<file path="src/rtl/memory_stage_if.sv">
// Data-memory request/grant/response bus between memory_stage and the data memory.
interface memory_stage_if;
  logic        dmem_req_v;
  logic        dmem_we;
  logic [31:0] dmem_addr;
  logic [31:0] dmem_wdata;
  logic [3:0]  dmem_be;
  logic        dmem_gnt_i;
  logic        dmem_rvalid_i;
  logic [31:0] dmem_rdata_i;

  modport master (
    output dmem_req_v, dmem_we, dmem_addr, dmem_wdata, dmem_be,
    input  dmem_gnt_i, dmem_rvalid_i, dmem_rdata_i
  );

  modport slave (
    input  dmem_req_v, dmem_we, dmem_addr, dmem_wdata, dmem_be,
    output dmem_gnt_i, dmem_rvalid_i, dmem_rdata_i
  );
endinterface

</file>
<file path="src/rtl/memory_stage.sv">
// Pipeline memory stage: passes ALU results through and performs loads/stores
// over a request/grant/response data-memory bus, stalling upstream while busy.
module memory_stage #(
  parameter int unsigned TIMEOUT_CYCLES = 255
) (
  input  logic                 clk_i,
  input  logic                 rst_i,
  input  logic                 execute_v,
  input  logic [4:0]           execute_rd,
  input  logic [31:0]          execute_result,
  input  logic [31:0]          execute_data,
  input  logic                 execute_ld_v,
  input  logic                 execute_st_v,
  input  logic [2:0]           execute_funct3,
  input  logic                 execute_wb_v,
  output logic                 memory_stall_v,
  memory_stage_if.master       dmem,
  output logic                 memory_v,
  output logic [4:0]           memory_rd,
  output logic [31:0]          memory_result,
  output logic                 memory_wb_v,
  output logic                 memory_misaligned_v,
  output logic                 memory_fault_v
);

  localparam int unsigned CNT_W = 16;
  localparam logic [CNT_W-1:0] CNT_LAST = CNT_W'(TIMEOUT_CYCLES - 1);

  typedef enum logic [1:0] {IDLE, REQ, RESP} state_e;

  state_e             state_q, state_d;
  logic [CNT_W-1:0]   cnt_q, cnt_d;
  logic               req_q, req_d, we_q, we_d;
  logic [31:0]        addr_q, addr_d, wdata_q, wdata_d;
  logic [3:0]         be_q, be_d;
  logic [1:0]         lane_q, lane_d, size_q, size_d;
  logic               uns_q, uns_d, wb_q, wb_d;
  logic [4:0]         rd_q, rd_d, mrd_q, mrd_d;
  logic [31:0]        mres_q, mres_d;
  logic               mv_q, mv_d, mwb_q, mwb_d, mis_q, mis_d, flt_q, flt_d;

  logic               ex_mem_op, ex_misaligned, timed_out;
  logic [3:0]         ex_be;
  logic [31:0]        ex_wdata, rd_shifted, load_data;

  // Decode of the instruction offered by execute (funct3[1:0]: 00 B, 01 H, else W).
  always_comb begin
    ex_mem_op     = execute_ld_v | execute_st_v;
    ex_misaligned = ((execute_funct3[1:0] == 2'b01) && execute_result[0]) ||
                    (execute_funct3[1] && (execute_result[1:0] != 2'b00));
    unique case (execute_funct3[1:0])
      2'b00: begin
        ex_be    = 4'(4'b0001 << execute_result[1:0]);
        ex_wdata = {4{execute_data[7:0]}};
      end
      2'b01: begin
        ex_be    = 4'(4'b0011 << execute_result[1:0]);
        ex_wdata = {2{execute_data[15:0]}};
      end
      default: begin
        ex_be    = 4'b1111;
        ex_wdata = execute_data;
      end
    endcase
  end

  // Align the returned word to the addressed lane and extend to 32 bits.
  always_comb begin
    rd_shifted = dmem.dmem_rdata_i >> {lane_q, 3'b000};
    unique case (size_q)
      2'b00:   load_data = uns_q ? {24'd0, rd_shifted[7:0]}
                                 : {{24{rd_shifted[7]}}, rd_shifted[7:0]};
      2'b01:   load_data = uns_q ? {16'd0, rd_shifted[15:0]}
                                 : {{16{rd_shifted[15]}}, rd_shifted[15:0]};
      default: load_data = rd_shifted;
    endcase
  end

  assign timed_out      = (cnt_q >= CNT_LAST);
  assign memory_stall_v = (state_q != IDLE);

  always_comb begin
    state_d = state_q;
    cnt_d   = cnt_q;
    req_d   = req_q;
    we_d    = we_q;
    addr_d  = addr_q;
    wdata_d = wdata_q;
    be_d    = be_q;
    lane_d  = lane_q;
    size_d  = size_q;
    uns_d   = uns_q;
    wb_d    = wb_q;
    rd_d    = rd_q;
    mrd_d   = mrd_q;
    mres_d  = mres_q;
    mv_d    = 1'b0;
    mwb_d   = 1'b0;
    mis_d   = 1'b0;
    flt_d   = 1'b0;

    unique case (state_q)
      IDLE: begin
        if (execute_v && !ex_mem_op) begin
          mv_d   = 1'b1;
          mres_d = execute_result;
          mrd_d  = execute_rd;
          mwb_d  = execute_wb_v;
        end else if (execute_v && ex_misaligned) begin
          mv_d   = 1'b1;
          mis_d  = 1'b1;
          mres_d = execute_result;
          mrd_d  = execute_rd;
        end else if (execute_v) begin
          state_d = REQ;
          cnt_d   = '0;
          req_d   = 1'b1;
          we_d    = execute_st_v;
          addr_d  = {execute_result[31:2], 2'b00};
          wdata_d = ex_wdata;
          be_d    = ex_be;
          lane_d  = execute_result[1:0];
          size_d  = execute_funct3[1:0];
          uns_d   = execute_funct3[2];
          wb_d    = execute_wb_v;
          rd_d    = execute_rd;
        end
      end
      REQ: begin
        cnt_d = cnt_q + CNT_W'(1);
        if (dmem.dmem_gnt_i) begin
          req_d   = 1'b0;
          state_d = we_q ? IDLE : RESP;
          if (we_q) begin
            mv_d  = 1'b1;
            mrd_d = rd_q;
          end
        end else if (timed_out) begin
          req_d   = 1'b0;
          mv_d    = 1'b1;
          flt_d   = 1'b1;
          mrd_d   = rd_q;
          state_d = IDLE;
        end
      end
      RESP: begin
        cnt_d = cnt_q + CNT_W'(1);
        if (dmem.dmem_rvalid_i) begin
          mv_d    = 1'b1;
          mres_d  = load_data;
          mrd_d   = rd_q;
          mwb_d   = wb_q;
          state_d = IDLE;
        end else if (timed_out) begin
          mv_d    = 1'b1;
          flt_d   = 1'b1;
          mrd_d   = rd_q;
          state_d = IDLE;
        end
      end
      default: state_d = IDLE;
    endcase
  end

  always_ff @(posedge clk_i) begin
    if (rst_i) begin
      state_q <= IDLE;
      cnt_q   <= '0;
      req_q   <= 1'b0;
      we_q    <= 1'b0;
      addr_q  <= '0;
      wdata_q <= '0;
      be_q    <= '0;
      lane_q  <= '0;
      size_q  <= '0;
      uns_q   <= 1'b0;
      wb_q    <= 1'b0;
      rd_q    <= '0;
      mrd_q   <= '0;
      mres_q  <= '0;
      mv_q    <= 1'b0;
      mwb_q   <= 1'b0;
      mis_q   <= 1'b0;
      flt_q   <= 1'b0;
    end else begin
      state_q <= state_d;
      cnt_q   <= cnt_d;
      req_q   <= req_d;
      we_q    <= we_d;
      addr_q  <= addr_d;
      wdata_q <= wdata_d;
      be_q    <= be_d;
      lane_q  <= lane_d;
      size_q  <= size_d;
      uns_q   <= uns_d;
      wb_q    <= wb_d;
      rd_q    <= rd_d;
      mrd_q   <= mrd_d;
      mres_q  <= mres_d;
      mv_q    <= mv_d;
      mwb_q   <= mwb_d;
      mis_q   <= mis_d;
      flt_q   <= flt_d;
    end
  end

  assign dmem.dmem_req_v   = req_q;
  assign dmem.dmem_we      = we_q;
  assign dmem.dmem_addr    = addr_q;
  assign dmem.dmem_wdata   = wdata_q;
  assign dmem.dmem_be      = be_q;
  assign memory_v            = mv_q;
  assign memory_rd           = mrd_q;
  assign memory_result       = mres_q;
  assign memory_wb_v         = mwb_q;
  assign memory_misaligned_v = mis_q;
  assign memory_fault_v      = flt_q;

endmodule

</file>
<file path="src/flat_wrapper.sv">
// flat-port wrapper written by rule: the top's interface ports become plain ports
module memory_stage_flat 
#(
  parameter int unsigned TIMEOUT_CYCLES = 255
)
  (clk_i, rst_i, execute_v, execute_rd, execute_result, execute_data, execute_ld_v, execute_st_v, execute_funct3, execute_wb_v, memory_stall_v, memory_v, memory_rd, memory_result, memory_wb_v, memory_misaligned_v, memory_fault_v, dmem_dmem_req_v, dmem_dmem_we, dmem_dmem_addr, dmem_dmem_wdata, dmem_dmem_be, dmem_dmem_gnt_i, dmem_dmem_rvalid_i, dmem_dmem_rdata_i);
  memory_stage_if dmem_i ();
  input  logic clk_i;
  input  logic rst_i;
  input  logic execute_v;
  input  logic [4:0] execute_rd;
  input  logic [31:0] execute_result;
  input  logic [31:0] execute_data;
  input  logic execute_ld_v;
  input  logic execute_st_v;
  input  logic [2:0] execute_funct3;
  input  logic execute_wb_v;
  output logic memory_stall_v;
  output logic memory_v;
  output logic [4:0] memory_rd;
  output logic [31:0] memory_result;
  output logic memory_wb_v;
  output logic memory_misaligned_v;
  output logic memory_fault_v;
  output wire logic [$bits(dmem_i.dmem_req_v)-1:0] dmem_dmem_req_v;
  output wire logic [$bits(dmem_i.dmem_we)-1:0] dmem_dmem_we;
  output wire logic [$bits(dmem_i.dmem_addr)-1:0] dmem_dmem_addr;
  output wire logic [$bits(dmem_i.dmem_wdata)-1:0] dmem_dmem_wdata;
  output wire logic [$bits(dmem_i.dmem_be)-1:0] dmem_dmem_be;
  input wire logic [$bits(dmem_i.dmem_gnt_i)-1:0] dmem_dmem_gnt_i;
  input wire logic [$bits(dmem_i.dmem_rvalid_i)-1:0] dmem_dmem_rvalid_i;
  input wire logic [$bits(dmem_i.dmem_rdata_i)-1:0] dmem_dmem_rdata_i;
  assign dmem_dmem_req_v = dmem_i.dmem_req_v;
  assign dmem_dmem_we = dmem_i.dmem_we;
  assign dmem_dmem_addr = dmem_i.dmem_addr;
  assign dmem_dmem_wdata = dmem_i.dmem_wdata;
  assign dmem_dmem_be = dmem_i.dmem_be;
  assign dmem_i.dmem_gnt_i = dmem_dmem_gnt_i;
  assign dmem_i.dmem_rvalid_i = dmem_dmem_rvalid_i;
  assign dmem_i.dmem_rdata_i = dmem_dmem_rdata_i;
  memory_stage #(.TIMEOUT_CYCLES(TIMEOUT_CYCLES)) u_core (.clk_i(clk_i), .rst_i(rst_i), .execute_v(execute_v), .execute_rd(execute_rd), .execute_result(execute_result), .execute_data(execute_data), .execute_ld_v(execute_ld_v), .execute_st_v(execute_st_v), .execute_funct3(execute_funct3), .execute_wb_v(execute_wb_v), .memory_stall_v(memory_stall_v), .dmem(dmem_i), .memory_v(memory_v), .memory_rd(memory_rd), .memory_result(memory_result), .memory_wb_v(memory_wb_v), .memory_misaligned_v(memory_misaligned_v), .memory_fault_v(memory_fault_v));
endmodule
</file>
<file path="config.mk">
export PLATFORM = ihp-sg13g2
export DESIGN_NAME = memory_stage_flat
export DESIGN_NICKNAME = d
export VERILOG_FILES = /design/src/rtl/memory_stage_if.sv /design/src/rtl/memory_stage.sv /design/src/flat_wrapper.sv
export SDC_FILE = /design/constraint.sdc
export NUM_CORES = 1
export LEC_CHECK = 0
export BUFFER_PORTS_ARGS = -buffer_cell sg13g2_buf_4
export CAP_MARGIN = 20
export CORE_MARGIN = 17
export CORE_UTILIZATION = 27
export DETAILED_ROUTE_END_ITERATION = 10
export GPL_TIMING_DRIVEN = 0
export PLACE_DENSITY = 0.54
export SYNTH_ARGS = -nofsm -noshare
export SYNTH_HDL_FRONTEND = slang
export SYNTH_SLANG_ARGS = --single-unit
</file>
<file path="constraint.sdc">
create_clock -name clk_i -period 4 [get_ports clk_i]
set_clock_uncertainty 0.15 [all_clocks]
set_input_delay 0.2 -clock clk_i [delete_from_list [all_inputs] [get_ports clk_i]]
set_output_delay 0.2 -clock clk_i [all_outputs]
set_load 0.01 [all_outputs]
</file>
# Word-level counts from Yosys, hierarchy flattened
# Cells that the tools add are included.
dict set report totals {
  register_bits 138
  latchBits 0
  mem_bits_rw 0
  rom_bits 0
  in_bits 112
  out_inout_bits 112
  elab_cells 108
  n_memories 0
}
dict set report classes {
  n_addsub 1
  n_mul 0
  div_mod_pow 0
  order_cmp 1
  n_eq_ne 11
  shift 3
  mux 47
  bitwise_logic 4
  n_reduce_logical 23
}
# operator n
set op_table {}
lappend op_table {{one-hot mux 32 bit (2 select lines)} 3}
lappend op_table {{2-to-1 mux 32 bit} 5}
lappend op_table {{2-to-1 mux 16 bit} 3}
lappend op_table {{one-hot mux 16 bit (2 select lines)} 1}
lappend op_table {{>> shifter 32 x 5 -> 32 bit} 1}
lappend op_table {{2-to-1 mux 5 bit} 6}
lappend op_table {{adder 16 x 1 -> 16 bit, second input constant} 1}
lappend op_table {{greater-or-equal comparator 16 x 8 -> 1 bit, second input constant} 1}
lappend op_table {{2-to-1 mux 1 bit} 15}
lappend op_table {{one-hot mux 5 bit (3 select lines)} 1}
lappend op_table {{2-to-1 mux 2 bit} 7}
lappend op_table {{nonzero test 2 bit} 5}
lappend op_table {{AND reduction 3 bit} 3}
lappend op_table {{!= test 2 bit, second input constant} 4}
lappend op_table {{one-hot mux 4 bit (2 select lines)} 1}
lappend op_table {{AND reduction 4 bit} 2}
lappend op_table {{== test 2 x 1 -> 1 bit, second input constant} 3}
lappend op_table {{logical NOT 2 bit} 3}
lappend op_table {{!= test 3 x 2 -> 1 bit, second input constant} 2}
lappend op_table {{one-hot mux 1 bit (2 select lines)} 3}
lappend op_table {{one-hot mux 2 bit (3 select lines)} 1}
lappend op_table {{AND reduction 5 bit} 1}
lappend op_table {{logical AND 1 bit} 4}
lappend op_table {{<< shifter 1 x 2 -> 4 bit, first input constant} 1}
lappend op_table {{11 further kinds} 13}

# Logic depth before layout (Yosys ltp)
# Gate-level depths: netlist of run 1.
dict set report logic_depth {
  depth_word 7
  ltp_mapped 10
  depth_no_buf 6
}

# Worst setup path after synthesis of run 1
# No wires, ideal clock.
dict set report synth_timing {
  path_type {in2reg}
  start {input execute_result[1]}
  end {register u_core.mres_q[14] (netlist: u_core.memory_result[14])}
  setup_time_ns 0.127
  arrival_time_ns 1.100
  required_time_ns 3.723
  path_slack_ns 2.623
  stages 10
  n_path_buf 4
  cell_sequence {buf_8 o21ai_1 nand3_1 buf_4 a22oi_1 or2_1 buf_8 buf_16 or2_1 a21oi_2}
}
dict set report synth_via {
  elab_chain_len 6
}
# element line
set synth_lines {}
lappend synth_lines {{start, declared} flat_wrapper.sv:12} ;# input logic [31:0] execute_result;
lappend synth_lines {{nonzero test 2 bit} memory_stage.sv:50} ;# (execute_funct3[1] && (execute_result[1:0] != 2'b00));
lappend synth_lines {{logical AND 1 bit} memory_stage.sv:50}
lappend synth_lines {{logical OR 1 bit} memory_stage.sv:49} ;# ex_misaligned = ((execute_funct3[1:0] == 2'b01) && execute_result[0]) ||
lappend synth_lines {{logical AND 1 bit} memory_stage.sv:109} ;# end else if (execute_v && ex_misaligned) begin
lappend synth_lines {{!= test 3 x 1 -> 1 bit (no source line)} -}
lappend synth_lines {{AND reduction 3 bit (no source line)} -}
lappend synth_lines {{end signal, assigned} memory_stage.sv:199} ;# mres_q <= mres_d;
lappend synth_lines {{end, declared} memory_stage.sv:39} ;# logic [31:0] mres_q, mres_d;
# No other way between the ends.
# A chain may end at the register's enable or synchronous reset.

# Worst setup path after layout of run 1
dict set report layout_timing {
  start {register u_core.state_q[1]}
  end {register u_core.mres_q[26] (netlist: u_core.memory_result[26])}
}
dict set report layout_via {
  elab_chain_len 3
  elab_cells_between_ends 7
  classes_between {3 x eq/ne; 1 x mux; 3 x reduce/logical}
}
# element line
set layout_lines {}
lappend layout_lines {{start, declared} memory_stage.sv:31} ;# state_e state_q, state_d;
lappend layout_lines {{start signal, assigned} memory_stage.sv:186} ;# state_q <= state_d;
lappend layout_lines {{== test 2 bit / logical NOT 2 bit (equally long branches)} memory_stage.sv:102} ;# unique case (state_q)
lappend layout_lines {{!= test 2 bit (no source line), or another cell as far along} -}
lappend layout_lines {{AND reduction 3 bit (no source line)} -}
# Several ways; a longest one is shown, not always the timed one.

==> impl_metrics.yaml, run 1 <==
status:
  status: "finished, violations left"
  violations: "fanout limit"
routing:
  vias: 7774
  metal4_length_um: 1040
  drtIter0Drc: 403
  detail-route-antenna-nets: 0
  dr.pass1.iters: 5
  wl_per_cell_um: 30.9
  routed_wl_um: 44500
  drt-metal2-wl_um: 21800
  drc: 0
  viasPerCell: 5.40
  route.metal3.wl_um: 21600
pwr:
  p_int_w: 0.00342
  p_leak_nw: 1970
  p_per_area_nw_per_um2: 198
  combinationalPowerShare_pct: 12.1
  seq_power_share_pct: 47.0
  power.switching_w: 0.000811
  vdd_drop_max_v: 0.00244
  clkPwrFrac_pct: 40.9
  p_sw_share_pct: 19.2
die:
  io_pins: 224
  start_util_pct: 27.5
  die_h_um: 260
  core_um2: 50400
  die_x_um: 260
  tap_cells: 0
  rows: 59
  dieArea_um2: 67800
yosys:
  synth_comb_area_leader: "simple AND/OR/NAND/NOR gates"
  mappedNetlistArea_um2: 13800
  synth-compound-area-share_pct: 14.9
  synth_seq_area_share_pct: 48.8
  synth.distinct_cells: 38
  ys_ff_latch: 138
  synthCells: 884
  synth_xor_area_share_pct: 1.05
  synthSimpleGateAreaFrac_pct: 22.7
  avgSynthCellArea_um2: 15.7
  yosys_warnings: 1
  muxShareOfSynthArea_pct: 5.65
clock_network:
  cts.clk_slew.worst_paths_ns: 0.03
  clockBufferDepth: 3
  htree_levels: 5
  clkSinkCount: 138
  cts_made_buffers: 49
  clock-root-buffer: "buf_8"
  cts_tree: "built"
  insertion_delay_ns: 0.37
final_layout:
  final_nets: 1543
  drive_above_1_share_pct: 23.2
  area_delta_synth_final_pct: 54.4
  antennaDiodeCount: 0
timing:
  finalHoldViolCount: 0
  setup_viol: 0
  slew_violations: 0
  min_period_ns: 2.23
  min_period_over_period_pct: 55.6
  fin_tns_setup_ns: 0
  maxClockFrequency_mhz: 449
  rsz0062_at_grt: "no"
  fin_ws_ns: 1.77
  drv_fanout: 1
  slew_headroom_pct: 82.0
  worst_pin_slew_ns: 0.452
global_routing:
  grt_pass1_wl_um: 64400
  metal2_usage_pct: 19.7
  grt_usage_pct: 8.57
  globalRoutemetal4Util_pct: 0.108
  grt.busiest_layer: "Metal2"
  grtUsagemetal3_pct: 15.0
  grt_pass1_vias: 8370
  grt_max_degree: 17
  grt-ovfl-total: 0
  antenna_found_initial: 0
placed_design:
  gp_congestion: 0.565
  post-place-ws_ns: 1.81
  io_buffers: 218
  dp_hpwl_um: 36100
worst_setup_path:
  crit_fanout: 8
  startpoint: "u_core.state_q[1]"
  r2r_slack_ns: 1.77
  crit_required_ns: 4.09
  setup.worst_path.start_class: "register"
  critical_path_class: "register to register"
  r2r-start: "u_core.state_q[1]"
  crit_arrival_ns: 2.31
  end_kind: "register"
min_path:
  hold_path_class: "input port to register"
  hp-start: "execute_funct3[0]"
job:
  timing.max_cap.violations: 0
synth_stat cells (all sizes together):
cell	n	area, µm²
nor3	38	403
a21o	7	88.9
o21ai	83	753
nor4	5	65.3
nand3	17	154
a22oi	11	119
a221oi	3	43.5
and4	1	14.5
or2	13	118
buf	73	829
nand2b	5	45.4
inv	18	99.8
nor2	90	660
xnor2	4	58.1
and3	2	25.4
nor2b	22	200
mux4	1	38.1
or4	2	29.0
nand3b	1	12.7
nand4	8	87.1
nand2	171	1270
mux2	41	744
and2	7	63.5
tiehi	1	7.26
a21oi	115	1070
xor2	6	87.1
dfrbpq	138	6760
tielo	1	7.26
kinds of logic after synthesis:
| group | count (synthesis) |
|---|---|
| AOI/OAI and AO/OA | 219 |
| xor gates and xnor gates | 10 |
| other | 2 |
| DFF | 138 |
| and+or+nand+nor | 382 |
| muxes | 42 |
| buffers and inverters | 91 |
stage by stage:
step / power, W / hold WS [ns] / cells / util [%] / area [µm²]
2_1_floorplan: 0.00221 / 0.127 / 1022 / - / 14900
3_3_place_gp: 0.00244 / 0.127 / 1240 / 35.7 / 18000
3_5_place_dp: 0.00246 / 0.133 / 1293 / 36.5 / 18400
4_1_cts: 0.00425 / 0.0160 / 1439 / 42.4 / 21400
6_report: 0.00423 / 0.0237 / 1439 / 42.4 / 21400
5_1_grt: 0.00437 / 0.0222 / 1439 / 42.4 / 21400
cell usage in the layout, fill, tap and decap left out, types with 2 or more instances in the layout:
master | Yosys | final
nor2_1 | 88 | 88
buf_16 | 1 | 17
a22oi_1 | 11 | 11
nand3_1 | 17 | 17
dlygate4sd3_1 | 0 | 87
a21oi_2 | 4 | 4
buf_4 | 10 | 228
a21o_1 | 7 | 7
buf_1 | 30 | 83
xnor2_1 | 4 | 4
xor2_1 | 6 | 6
or4_1 | 2 | 2
nand2_1 | 163 | 163
tielo | 1 | 2
and2_1 | 7 | 7
mux2_1 | 41 | 41
a221oi_1 | 3 | 3
o21ai_1 | 83 | 83
nor3_1 | 30 | 30
nor2_2 | 2 | 2
nand2_2 | 8 | 8
nand2b_1 | 5 | 5
buf_2 | 23 | 23
nor2b_1 | 22 | 22
or2_1 | 13 | 13
inv_1 | 17 | 27
dfrbpq_1 | 138 | 138
and3_1 | 2 | 2
nor4_1 | 4 | 4
nor3_2 | 8 | 8
a21oi_1 | 111 | 111
tiehi | 1 | 138
nand4_1 | 8 | 8
buf_8 | 9 | 42
layout make-up:
type	instances	area (µm²)
timing repair buffer	358	4970
multi-input combinational	653	6150
fill	3147	29000
buffer	73	829
clock buffer	49	1500
inverter	18	99.8
sequential	138	6760
tie	140	1020
clock inverter	10	54.4
path summary, 6_finish.rpt:
kind / cells after the start / to
hold / removal: 4 / u_core.memory_misaligned_v
hold reg to reg: 2 / u_core.memory_result[23]
setup / recovery: 12 / u_core.memory_result[26]
setup reg to reg: 12 / u_core.memory_result[26]
layer usage:
layer	up-vias	part of all wire [%]
Metal5	-	0.029
Metal2	3573	49
Metal3	135	49
Metal1	4062	-
Metal4	4	2.3
critical path, stage by stage, from the launching register on:
cell and delay (ns):
dfrbpq_1 0.20, buf_4 0.10, buf_1 0.18, inv_1 0.08, nor2_1 0.07, buf_4 0.12, buf_1 0.25, buf_1 0.18
buf_1 0.22, buf_2 0.15, buf_1 0.19, o21ai_1 0.11, o21ai_1 0.10
power groups by stage:
| stage | Clock, W | Combinational, W | Sequential (W) |
|---|---|---|---|
| after global routing | 0.00182 | 0.000557 | 0.00200 |
| after global placement | 0 | 0.000438 | 0.00200 |
| after detailed placement | 0 | 0.000456 | 0.00201 |
| final | 0.00173 | 0.000511 | 0.00199 |
| after floorplan | 0 | 0.000203 | 0.00201 |
| after CTS | 0.00175 | 0.000514 | 0.00199 |
repair_timing:
| item | in CTS | in global routing |
|---|---|---|
| hold buffers | 87 | 0 |
| endpoints found under the hold margin | 117 | 0 |
| setup endpoints to repair | 0 | 0 |
| setup buffers | 0 | 0 |
| gates resized for setup | 0 | 0 |
state kept, by name, indices dropped and copies added (netlist names), 2 cells and up:
register	cells
u_core.cnt_q	16
u_core.dmem.dmem_addr	30
u_core.dmem.dmem_be	4
u_core.dmem.dmem_wdata	32
u_core.lane_q	2
u_core.memory_rd	5
u_core.memory_result	32
u_core.rd_q	5
u_core.size_q	2
u_core.state_q	2
(Power assumes the default switching activity.)
==> run 2, diff against run 1 <==
Settings changed: ABC_AREA set to 1, PLACE_DENSITY 0.54 to 0.56.
Clock period 4 ns to 1.85 ns, I/O delays scaled along.
==> impl_metrics.yaml, run 2 <==
die:
  die_x_um: 259
  rows: 58
  io_pins: 224
  die_h_um: 259
  dieArea_um2: 67000
  start_util_pct: 27.8
  core_um2: 49100
  tap_cells: 0
routing:
  detail-route-antenna-nets: 0
  routed_wl_um: 46000
  viasPerCell: 5.45
  vias: 8241
  drc: 0
  route.metal3.wl_um: 20200
  wl_per_cell_um: 30.4
  drtIter0Drc: 508
  dr.pass1.iters: 5
  drt-metal2-wl_um: 24100
  metal4_length_um: 1670
yosys:
  synthTopCellsByCount: "a21oi_1, nand2_1, o21ai_1"
  synthSimpleGateAreaFrac_pct: 17.2
  ys_ff_latch: 138
  ys.flop_type: "dfrbpq_1"
  synth.most_common_cell: "a21oi_1"
  synth_comb_area_leader: "compound AO/OA/AOI/OAI gates"
  synth_largest_area_cell: "dfrbpq_1"
  muxShareOfSynthArea_pct: 1.33
  synthCells: 919
  post-synth-top-area-fraction_pct: 49.5
  synth_xor_area_share_pct: 0
  synth-compound-area-share_pct: 21.5
  synth.distinct_cells: 30
  synth_seq_area_share_pct: 49.5
  mappedNetlistArea_um2: 13600
  yosys-top-cells-area: "dfrbpq_1, a21oi_1, o21ai_1"
  yosys_warnings: 1
  avgSynthCellArea_um2: 14.9
worst_setup_path:
  r2r-start: "u_core.state_q[1]"
  critical_path_class: "input port to register"
  end_kind: "register"
  r2r_end: "u_core.dmem.dmem_wdata[23]"
  setup.worst_path.start_class: "input port"
  crit_arrival_ns: 1.88
  crit_required_ns: 1.95
  r2r_slack_ns: 0.09
  crit_fanout: 8
  worstRegToRegCells: 10
min_path:
  min_to: "u_core.memory_result[10]"
  holdPathStages: 7
  hold_path_class: "input port to register"
  hp-start: "dmem_dmem_rdata_i[26]"
pwr:
  p_per_area_nw_per_um2: 454
  p_leak_nw: 1870
  vdd_drop_max_v: 0.00762
clock_network:
  insertion_delay_ns: 0.37
  htree_levels: 5
  cts_tree: "built"
  cts.clk_slew.worst_paths_ns: 0.03
  clock-root-buffer: "buf_8"
  clockBufferDepth: 3
  clkSinkCount: 138
  cts_made_buffers: 49
global_routing:
  grt_max_degree: 17
  antenna_found_initial: 0
  grt_pass1_wl_um: 66200
  grt-ovfl-total: 0
  grt_usage_pct: 8.99
  grt_pass1_vias: 8512
placed_design:
  io_buffers: 220
  gp_congestion: 0.533
  dp_hpwl_um: 36900
timing:
  maxClockFrequency_mhz: 564
  slew_headroom_pct: 84.7
  min_period_ns: 1.77
  worst_pin_slew_ns: 0.383
  rsz0062_at_grt: "no"
  fin_tns_setup_ns: 0
  finalHoldViolCount: 0
  drv_fanout: 1
  setup_viol: 0
  slew_violations: 0
  min_period_over_period_pct: 95.8
final_layout:
  final_common_cell: "buf_4"
  antennaDiodeCount: 0
  drive_above_1_share_pct: 22.9
  final_nets: 1617
  area_delta_synth_final_pct: 59.6
  num-fill-cells: 3047
  utilization_pct: 44.3
  final_cell_mix: "buf_4, a21oi_1, nand2_1"
status:
  violations: "fanout limit"
  status: "finished, violations left"
job:
  timing.max_cap.violations: 0
-- run 2: cell count changes after synthesis, sizes merged, moves of 11 or more --
cell	before	now
a21oi	115	168
buf	73	62
inv	18	98
mux2	41	10
nor2	90	74
nor2b	22	6
nor3	38	12
o21ai	83	139
or2	13	0
-- run 2: per-layer routing --
metal   GRT usage (%)  vias up  part of all wire (%)
Metal1              -     4220                     -
Metal2           22.0     3804                    52
Metal3           14.5      217                    44
Metal4          0.206        0                   3.6
Metal5              0        -                     0
-- run 2: kinds of logic (layout without fill, tap and decap cells) --
family,Yosys count,in the layout
AND/OR/NAND/NOR,293,293
other,2,140
flip-flops,138,138
buffers and inverters,160,616
AO/OA/AOI/OAI,316,316
multiplexers,10,10
-- run 2: cell type report --
cell class,count,area [µm²],area share [%]
plain buffers,62,847,3.89
multi-input cells,619,5470,25.1
repair buffers,397,5570,25.6
flip-flops and latches,138,6760,31.0
clock inverters,10,54.4,0.250
clock buffers,49,1500,6.91
inverters,98,562,2.58
tie cells,140,1020,4.67
-- run 2: how the worst max path moves through the flow --
stage / start / to / slack (ns) / cells after the start
after floorplan: u_core.lane_q[0] / u_core.memory_result[22] / 0.65 / 11
after global placement: u_core.state_q[1] / u_core.memory_result[4] / 0.38 / 9
after detailed placement: execute_result[0] / u_core.dmem.dmem_wdata[9] / -0.70 / 13
after CTS: u_core.state_q[1] / u_core.dmem.dmem_wdata[9] / 0.05 / 10
after global routing: u_core.state_q[1] / u_core.dmem.dmem_addr[29] / 0.007 / 10
final: execute_st_v / u_core.dmem.dmem_wdata[23] / 0.08 / 13
-- run 2: power by group --
part           switching (W)  internal, W
clock                0.00115      0.00258
sequential          0.000107      0.00440
combinational       0.000814     0.000826
total                0.00207      0.00780
-- run 2: worst max-delay path: stages --
cell           delay, ns
dlygate4sd3_1       0.37
buf_4               0.10
nor3_2              0.05
a21oi_2             0.09
nand2_2             0.09
nor2_2              0.14
buf_8               0.12
buf_4               0.16
nand3_1             0.13
nand2_1             0.07
o21ai_1             0.05
dlygate4sd3_1       0.39
nand2_1             0.03
-- run 2: through the flow --
stage          hold slack, ns  setup slack [ns]  total power, W  cells  cell area [µm²]
6_report               0.0203            0.0778         0.00988   1513            21800
5_1_grt                0.0220           0.00655          0.0102   1513            21800
4_1_cts               0.00369            0.0456         0.00993   1511            21800
3_5_place_dp           0.0942            -0.700         0.00601   1334            18300
3_3_place_gp            0.113             0.379         0.00593   1277            17800
2_1_floorplan          0.0420             0.648         0.00521   1057            14700
-- run 2: what timing repair did --
item                                   CTS  global route
pin swaps                                2             2
hold buffers                           117             0
setup endpoints to repair               62            36
setup buffers                            1             2
endpoints found under the hold margin  120             0
resized for setup                        7             4
